==> src/rtl/uart_rx.sv <==
// Oversampling UART receiver: mid-bit sampling, LSB-first frame, optional parity, error pulses.
// Build option UART_RX_MAJORITY_EN: 2-of-3 majority vote around mid-bit instead of a single sample.
module uart_rx #(
   parameter int DATA_WIDTH     = 8,
   parameter int PRESCALE_WIDTH = 6
) (
   input  logic                      CLK,
   input  logic                      RST,
   input  logic                      RX_IN,
   input  logic [PRESCALE_WIDTH-1:0] prescale,
   input  logic                      PAR_EN,
   input  logic                      PAR_TYP,
   output logic [DATA_WIDTH-1:0]     P_DATA,
   output logic                      data_valid,
   output logic                      par_err,
   output logic                      stp_err,
   output logic                      busy
);

   localparam int BW = (DATA_WIDTH > 1) ? $clog2(DATA_WIDTH) : 1;
   localparam logic [BW-1:0]             LAST_BIT = BW'(DATA_WIDTH - 1);
   localparam logic [PRESCALE_WIDTH-1:0] ONE      = PRESCALE_WIDTH'(1);

   typedef enum logic [2:0] {IDLE, START, DATA, PARITY, STOP} state_t;
   state_t r_state, w_state_next;

   logic [PRESCALE_WIDTH-1:0] r_prescale, r_edge_cnt, w_half;
   logic [BW-1:0]             r_bit_cnt;
   logic [DATA_WIDTH-1:0]     r_shift;
   logic                      r_par_en, r_par_typ, r_par_bad;
   logic                      w_wrap, w_decide, w_bit;

   assign w_half = r_prescale >> 1;
   assign w_wrap = (r_edge_cnt == r_prescale - ONE);
   assign busy   = (r_state != IDLE);

`ifdef UART_RX_MAJORITY_EN
   logic r_s0, r_s1;

   // The two earlier votes are held; the third is the live line at the decision cycle.
   always_ff @(posedge CLK or posedge RST) begin
      if (RST) begin
         r_s0 <= 1'b1;
         r_s1 <= 1'b1;
      end else begin
         if (r_edge_cnt == w_half - ONE) r_s0 <= RX_IN;
         if (r_edge_cnt == w_half)       r_s1 <= RX_IN;
      end
   end

   assign w_decide = (r_edge_cnt == w_half + ONE);
   assign w_bit    = (r_s0 & r_s1) | (r_s0 & RX_IN) | (r_s1 & RX_IN);
`else
   assign w_decide = (r_edge_cnt == w_half);
   assign w_bit    = RX_IN;
`endif

   always_ff @(posedge CLK or posedge RST) begin
      if (RST) r_state <= IDLE;
      else     r_state <= w_state_next;
   end

   always_comb begin
      w_state_next = r_state;
      case (r_state)
         IDLE:    if (!RX_IN) w_state_next = START;
         START: begin
            if (w_decide && w_bit) w_state_next = IDLE;
            else if (w_wrap)       w_state_next = DATA;
         end
         DATA:    if (w_wrap && r_bit_cnt == LAST_BIT)
                     w_state_next = r_par_en ? PARITY : STOP;
         PARITY:  if (w_wrap) w_state_next = STOP;
         STOP:    if (w_decide) w_state_next = IDLE;
         default: w_state_next = IDLE;
      endcase
   end

   // Edge counter: the IDLE cycle that sees the start edge already counts as edge 0.
   always_ff @(posedge CLK or posedge RST) begin
      if (RST)                          r_edge_cnt <= '0;
      else if (w_state_next == IDLE)    r_edge_cnt <= '0;
      else if (r_state == IDLE)         r_edge_cnt <= ONE;
      else if (w_wrap)                  r_edge_cnt <= '0;
      else                              r_edge_cnt <= r_edge_cnt + ONE;
   end

   always_ff @(posedge CLK or posedge RST) begin
      if (RST) begin
         r_prescale <= '0;
         r_par_en   <= 1'b0;
         r_par_typ  <= 1'b0;
         r_par_bad  <= 1'b0;
         r_bit_cnt  <= '0;
         r_shift    <= '0;
         P_DATA     <= '0;
         data_valid <= 1'b0;
         par_err    <= 1'b0;
         stp_err    <= 1'b0;
      end else begin
         data_valid <= 1'b0;
         par_err    <= 1'b0;
         stp_err    <= 1'b0;
         case (r_state)
            IDLE: begin
               r_prescale <= prescale;
               r_par_en   <= PAR_EN;
               r_par_typ  <= PAR_TYP;
               r_par_bad  <= 1'b0;
               r_bit_cnt  <= '0;
            end
            DATA: begin
               if (w_decide) r_shift <= {w_bit, r_shift[DATA_WIDTH-1:1]};
               if (w_wrap)   r_bit_cnt <= r_bit_cnt + BW'(1);
            end
            PARITY: begin
               if (w_decide) r_par_bad <= w_bit ^ (^r_shift) ^ r_par_typ;
            end
            STOP: begin
               if (w_decide) begin
                  if (!r_par_bad && w_bit) begin
                     P_DATA     <= r_shift;
                     data_valid <= 1'b1;
                  end
                  par_err <= r_par_bad;
                  stp_err <= !w_bit;
               end
            end
            default: ;
         endcase
      end
   end

endmodule

==> config.mk <==
export PLATFORM = asap7
export DESIGN_NAME = uart_rx
export DESIGN_NICKNAME = d
export VERILOG_FILES = /design/src/rtl/uart_rx.sv
export SDC_FILE = /design/constraint.sdc
export NUM_CORES = 1
export LEC_CHECK = 0
export ABC_AREA = 1
export BUFFER_PORTS_ARGS = -buffer_cell BUFx2_ASAP7_75t_R
export CORE_MARGIN = 1
export CORE_UTILIZATION = 54
export CORNER = TC
export DETAILED_ROUTE_END_ITERATION = 12
export PLACE_DENSITY = 0.84
export SLEW_MARGIN = 20
export SYNTH_ARGS = -nofsm -noshare
export SYNTH_HDL_FRONTEND = slang
export SYNTH_SLANG_ARGS = --single-unit
==> constraint.sdc <==
# times in ps, capacitances in fF
create_clock -name CLK -period 330 [get_ports CLK]
set_clock_uncertainty 15 [all_clocks]
set_input_delay 33 -clock CLK [delete_from_list [all_inputs] [get_ports CLK]]
set_output_delay 33 -clock CLK [all_outputs]
set_load 10 [all_outputs]
==> results of run 1 <==
==> final timing paths <==
kind	from	end	slack, ps	depth (start not counted)
hold reg to reg	r_bit_cnt[1]	r_bit_cnt[1]	45	1
min in group asynchronous	RST	r_prescale[0]	10	4
setup / recovery	r_prescale[0]	r_edge_cnt[3]	-6	12
max in group asynchronous	RST	r_shift[7]	252	4
setup reg to reg	r_prescale[0]	r_edge_cnt[3]	-6	12
hold / removal	PAR_EN	r_par_en	7	4
==> cell type report <==
type / instances / share of cell area (%)
Inverter: 44 / 4.26
Sequential cell: 40 / 32.6
Clock inverter: 3 / 0.595
Timing Repair Buffer: 70 / 12.3
Multi-Input combinational cell: 179 / 42.0
Tap cell: 60 / 3.76
Clock buffer: 5 / 0.782
Tie cell: 40 / 3.76
==> sequential cells by signal, indices dropped and copies added (netlist names) <==
signal and cells:
r_par_typ 1, r_edge_cnt 6, r_par_bad 1, r_bit_cnt 3, r_state 3, P_DATA 8, r_prescale 6, data_valid 1
r_shift 8, stp_err 1, r_par_en 1, par_err 1
==> critical path, delay by kind of cell (launching register included) <==
family                 cells  cell delay, ps
buffers and inverters      4              80
AO/OA/AOI/OAI              2              28
flip-flops                 1              67
AND/OR/NAND/NOR            6             124
==> layer usage <==
layer  track usage (%)  vias up
M1                   -     1019
M2                16.6     1459
M3                15.1      131
M4                2.10       25
M5                2.06        0
M6                   0        0
M7                   0        -
==> layout by cell type (no fill, tap or decap), drive strengths merged <==
cell,instances
OA21,4
AND2,9
OR3,3
NOR3,2
OAI21,11
AOI22,1
AND3,7
AO21,26
AOI21,17
AO22,1
NOR2,44
INV,47
NAND2,27
NAND3,4
OR4,3
BUF,75
TIEHI,40
XNOR2,3
DFFASRHQN,40
XOR2,17
==> repair_timing <==
item,in CTS,in global routing
setup buffers,9,0
resized for setup,5,1
endpoints found under the setup margin,11,10
pin swaps,12,0
cloned,0,0
hold buffers,18,0
hold endpoints to repair,37,0
==> cells by family after synthesis <==
| family | Yosys count |
|---|---|
| other | 1 |
| and+or+nand+nor | 99 |
| DFF | 40 |
| buffers and inverters | 54 |
| AOI/OAI and AO/OA | 60 |
| xor gates and xnor gates | 20 |
==> metrics by stage <==
step | power, mW | util [%]
final | 0.774 | 69.2
after global routing | 0.801 | 69.2
after CTS | 0.771 | 69.1
after detailed placement | 0.670 | 64.6
after global placement | 0.662 | 64.6
after floorplan | 0.618 | -
==> report_power, final <==
part	internal [mW]	switching (mW)	leakage (nW)
sequential	0.156	0.0335	6.22
combinational	0.233	0.278	26.0
clock	0.0204	0.0534	0.674
==> summary.md, run 1 <==
| Metric | Value |
|---|---|
| Status | `finished, violations left` |
| Failing checks | `setup timing` |
| Seq cells post-synth | `40` |
| Initial drt markers | `between 40 and 50` |
| Number of diodes | `0` |
| Pre-CTS setup slack | `-6.10 ps` |
| Dpl cells | `406` |
| Crit Path Max Fanout | `6` |
| Ys async rst share | `100%` |
| M4 routed WL | `about 51 um` |
| Synth Flop Type | `DFFASRHQNx1` |
| Largest net degree at the start of global routing | `41` |
| RSZ-0062 raised after global routing | `true` |
| Routed Antenna Nets | `0` |
| Multi-input combinational cell area | `19.6 um2` |
| Clock Latency Late Sink | `57 ps` |
| Routed vias/inst | `5.97` |
| Highest clock rate | `approximately 3000 MHz` |
| Worst endpoint data arrival time | `~360 ps` |
| Ports | `23` |
| Hold Violations, Final | `0` |
| Worst-Margin Slew | `124 ps` |
| Total GRT Usage | `under 10%` |
| Fill cells | `329` |
| Power Density | `between 15,000 and 20,000 nW/um2` |
| Complex-gate fraction of the synthesized area | `about 17%` |
| Critical path's largest stage delay | `67 ps` |
| Reg area | `around 15 um2` |
| Global-route wire length before repair | `approximately 1100 um` |
| Crit-path slowest cell | `DFFASRHQNx1` |
| Dpl hpwl | `448 um` |
| Adder-Cell Fraction of Synth Area | `0%` |
| Setup TNS Final | `-24.1 ps` |
| WL M2 | `between 200 and 250 um` |
| CP dominant cell by count | `NOR2x1` |
| Clk buf depth | `2` |
| Main combinational cell family by area after synthesis | `simple AND/OR/NAND/NOR gates` |
| Router iterations before antenna repair | `3` |
| Post-Route WL | `609 um` |
| # DRC | `0` |
| Mean area per synthesized cell | `between 0.1 and 0.15 um2` |
| CP startpoint kind | `register` |
| CTS tree | `built` |
| Post-synth top area cell | `DFFASRHQNx1` |
| Synth area leaders | `DFFASRHQNx1, NOR2x1, XOR2x2` |
| Commonest cells in the netlist | `INVx1, NOR2x1, DFFASRHQNx1, AO21x1, NAND2x1` |
| I/O Buffers | `22` |
| Final setup viols | `7` |
| Die Y | `between 10 and 15 um` |
| Synthesis-to-layout area growth | `23.9%` |
| M3 WL | `312 um` |
| Ys Warns | `1` |
| Die Wd | `between 10 and 15 um` |
| Clock root buffer master | `BUFx2` |
| Setup crit end kind | `register` |
| H-tree depth | `2` |
| CTS Buf Count | `5` |
| Sink Count | `40` |
| Layout Cells excl Fill | `between 400 and 500` |
| Row cnt | `30` |
| Placed cell area | `approximately 44 um2` |
| WP data required | `353 ps` |
| Die area | `107 um2` |
| Via count | `2,634` |
| Initial Util | `a little under three fifths` |
| Sequential share of the synthesized area | `~40%` |
| Hold Path Class | `in2reg` |
| Rel. slew slack | `61.2%` |
| Smallest setup slack after layout | `-6.23 ps` |
| Routed wire length per instance | `between 1 and 1.5 um` |
| Pleak | `approximately 33 nW` |
| Synth unique cells | `30` |
| Final Critical Period | `336 ps` |
| VDD IR max | `just under 4 mV` |
| Simple-Gate Fraction of Synth Area | `25.8%` |
| Synth Cell Area | `between 30 and 40 um2` |
| Final Cell Area | `~47 um2` |
| Period utilization | `102%` |
| Top routing layer used | `M5` |
| Xor/xnor share of the synthesized area | `8.61%` |
| # nets final | `391` |
| Max Cap Viol | `0` |
| Synth top area share | `approximately two fifths` |
| Max-slew violation count | `0` |
| Fraction of layout cells with a size suffix above 1 | `around a third` |
| Vias in the first global route | `between 2,000 and 2,500` |
| CTS clock-pin slew for the worst setup and hold paths | `~42 ps` |
| Synthesized instance count | `approximately 270` |
| Core ar. | `~67 um2` |
| GPL Wtd Cong | `0.539` |
| Critical path class | `reg2reg` |
| Total gr overflow | `0` |
| WHS | `a little over 7 ps` |
| Critical-path cell list | `BUFx6f, INVx2, NOR2x1, INVx1, NOR2x1, NOR2x1, AOI21x1, NAND2x2, NOR2x2, BUFx3, OR4x2, AOI21x1` |
Note: power is estimated with default switching activity, not from simulation.
==> run 2, diff against run 1 <==
Settings changed: CORE_UTILIZATION 54 to 40, PLACE_DENSITY 0.84 to 0.67.
==> run 2 against run 1 <==
Net effect: the flow still finishes with violations (setup timing); combinational power rose by 2%; non-clock buffer count rose by 5; clock power increased by 0.8%; critical path depth unchanged; via count is 3.7% lower; sequential power hardly changed; power rose by 1.2%; hold slack got worse by 0.34 ps.
==> summary.md, run 2 (synthesis gave the netlist of run 1 again) <==
| Metric | Value |
|---|---|
| Status | `finished, violations left` |
| Failing checks | `setup timing` |
| Hold_sp | `PAR_TYP` |
| Routed wire length per instance | `1.33 um` |
| Reg-to-reg endpoint | `r_edge_cnt[3]` |
| Router iterations before antenna repair | `3` |
| FF-to-FF setup slack | `-7 ps` |
| Core ar. | `around 90 um2` |
| Commonest non-fill, non-tap cell in the layout | `BUFx2` |
| R2r worst-path depth | `12` |
| Sink Count | `40` |
| Int Pwr | `421 uW` |
| Total GRT Usage | `a little under 6%` |
| VDD IR max | `between 4 and 5 mV` |
| Psw | `around 360 uW` |
| WHS | `between 6 and 7 ps` |
| Clock root buffer master | `BUFx2` |
| Clock Latency Late Sink | `about 57 ps` |
| H-tree depth | `2` |
| WL M2 | `246 um` |
| Ports | `23` |
| Vias in the first global route | `about 2,300` |
| Die area | `~140 um2` |
| Hold endpoint | `r_par_typ` |
| CTS clock-pin slew for the worst setup and hold paths | `~45 ps` |
| Flop pwr share | `around 24%` |
| Max-slew violation count | `0` |
| # nets final | `slightly below 400` |
| Routed vias/inst | `5.56` |
| Crit-path slowest cell | `DFFASRHQNx1` |
| Hold Path Class | `in2reg` |
| Clk pwr share | `9.5%` |
| Hold Violations, Final | `0` |
| Number of diodes | `0` |
| Post-Route WL | `between 600 and 700 um` |
| Largest regs | `P_DATA (8), r_shift (8)` |
| CTS Buf Count | `5` |
| Hold Path Cell Cnt | `4` |
| Critical path class | `reg2reg` |
| Die Y | `~12 um` |
| Routed Antenna Nets | `0` |
| Max Cap Viol | `0` |
| Pre-CTS setup slack | `-3.58 ps` |
| GPL Wtd Cong | `~0.55` |
| Fraction of layout cells with a size suffix above 1 | `between 30% and 40%` |
| Pleak | `around 34 nW` |
| Critical-path cell list | `BUFx6f, NAND2x2, NOR2x2, AOI21x1, NAND2x2, INVx1, NOR2x1, NAND2x2, AOI21x1, OAI21x1, NOR2x2, AOI21x1` |
| Crit path max-delay family | `simple AND/OR/NAND/NOR gates` |
| Synthesis-to-layout area growth | `25.9%` |
| Final Critical Period | `~340 ps` |
| WP data required | `351 ps` |
| Final Cell Area | `around 47 um2` |
| Crit Path Max Fanout | `6` |
| Smallest setup slack after layout | `-7.14 ps` |
| Sw frac | `a little under half` |
| M3 WL | `299 um` |
| Most frequent cells in the layout | `BUFx2, INVx1, DFFASRHQNx1, TIEHIx1, NOR2x1` |
| Initial drt markers | `38` |
| WP buf/inv | `2` |
| Power Density | `16,600 nW/um2` |
| Placed cell area | `about 44 um2` |
| Worst-Margin Slew | `123 ps` |
| Row cnt | `35` |
| Fill cells | `460` |
| I/O Buffers | `22` |
| RSZ-0062 raised after global routing | `true` |
| Final setup viols | `5` |
| M4 routed WL | `roughly 40 um` |
| Clk buf depth | `2` |
| Initial Util | `41.1%` |
| Global-route wire length before repair | `about 1000 um` |
| Highest clock rate | `between 2000 and 3000 MHz` |
| Setup crit end kind | `register` |
| Total gr overflow | `0` |
| RR Startpoint | `r_prescale[1]` |
| CTS tree | `built` |
| Rel. slew slack | `approximately 62%` |
| Die Wd | `roughly 12 um` |
| Worst endpoint data arrival time | `358 ps` |
| CP startpoint kind | `register` |
| Via count | `~2,500` |
| Dpl hpwl | `between 400 and 500 um` |
| Crit path from | `r_prescale[1]` |
| Gate power share | `66.3%` |
| Critical path's largest stage delay | `~73 ps` |
| Largest net degree at the start of global routing | `41` |
| Period utilization | `102%` |
| # DRC | `0` |
-- run 2: worst min-delay path, stage by stage --
cell	delay (ps)
BUFx2	15
BUFx2	17
BUFx2	17
AO21x1	20
-- run 2: how the worst max path moves through the flow --
stage	end	slack, ps	depth (start not counted)
6_report	r_edge_cnt[3]	-7	12
3_3_place_gp	r_edge_cnt[3]	-4	8
2_1_floorplan	r_bit_cnt[0]	0.7	11
5_1_grt	r_edge_cnt[3]	-21	12
3_5_place_dp	r_edge_cnt[3]	-4	13
4_1_cts	r_edge_cnt[3]	-5	12
-- run 2: cell type report --
class	count	area, um2	share of cell area (%)
Inverter	44	2.00	4.22
Multi-Input combinational cell	179	19.5	41.3
Sequential cell	40	15.2	32.0
Tap cell	70	2.04	4.31
Tie cell	40	1.75	3.70
Clock inverter	3	0.277	0.585
Timing Repair Buffer	75	6.21	13.1
Clock buffer	5	0.365	0.770
-- run 2: power by group through the flow --
stage	Sequential [mW]	Clock (mW)	Combinational, mW
after CTS	0.190	0.0766	0.511
after global placement	0.197	0	0.477
after floorplan	0.189	0	0.429
after global routing	0.192	0.0796	0.545
final	0.190	0.0745	0.519
after detailed placement	0.197	0	0.481
-- run 2: per-stage QoR --
stage          power, mW  util, %  setup TNS, ps  instances
2_1_floorplan      0.618        -              0        313
3_3_place_gp       0.674     48.4          -9.55        420
3_5_place_dp       0.678     48.4          -12.8        420
4_1_cts            0.778     51.4          -17.8        453
5_1_grt            0.817     51.8           -133        456
6_report           0.784     51.8          -26.3        456
-- run 2: metal layers --
layer	GRT usage [%]	share of wire, %	up-vias
M7	0	0	-
M6	0	0	0
M5	1.98	3.1	0
M4	1.50	6.4	17
M3	11.1	49	98
M2	13.7	41	1393
M1	-	-	1029
-- run 2: timing repair --
item | in CTS | in global routing
setup buffers | 6 | 3
gates cloned | 1 | 0
endpoints found under the hold margin | 48 | 0
hold buffers | 18 | 0
resized for setup | 5 | 2
setup endpoints to repair | 11 | 14
pin swaps | 6 | 4
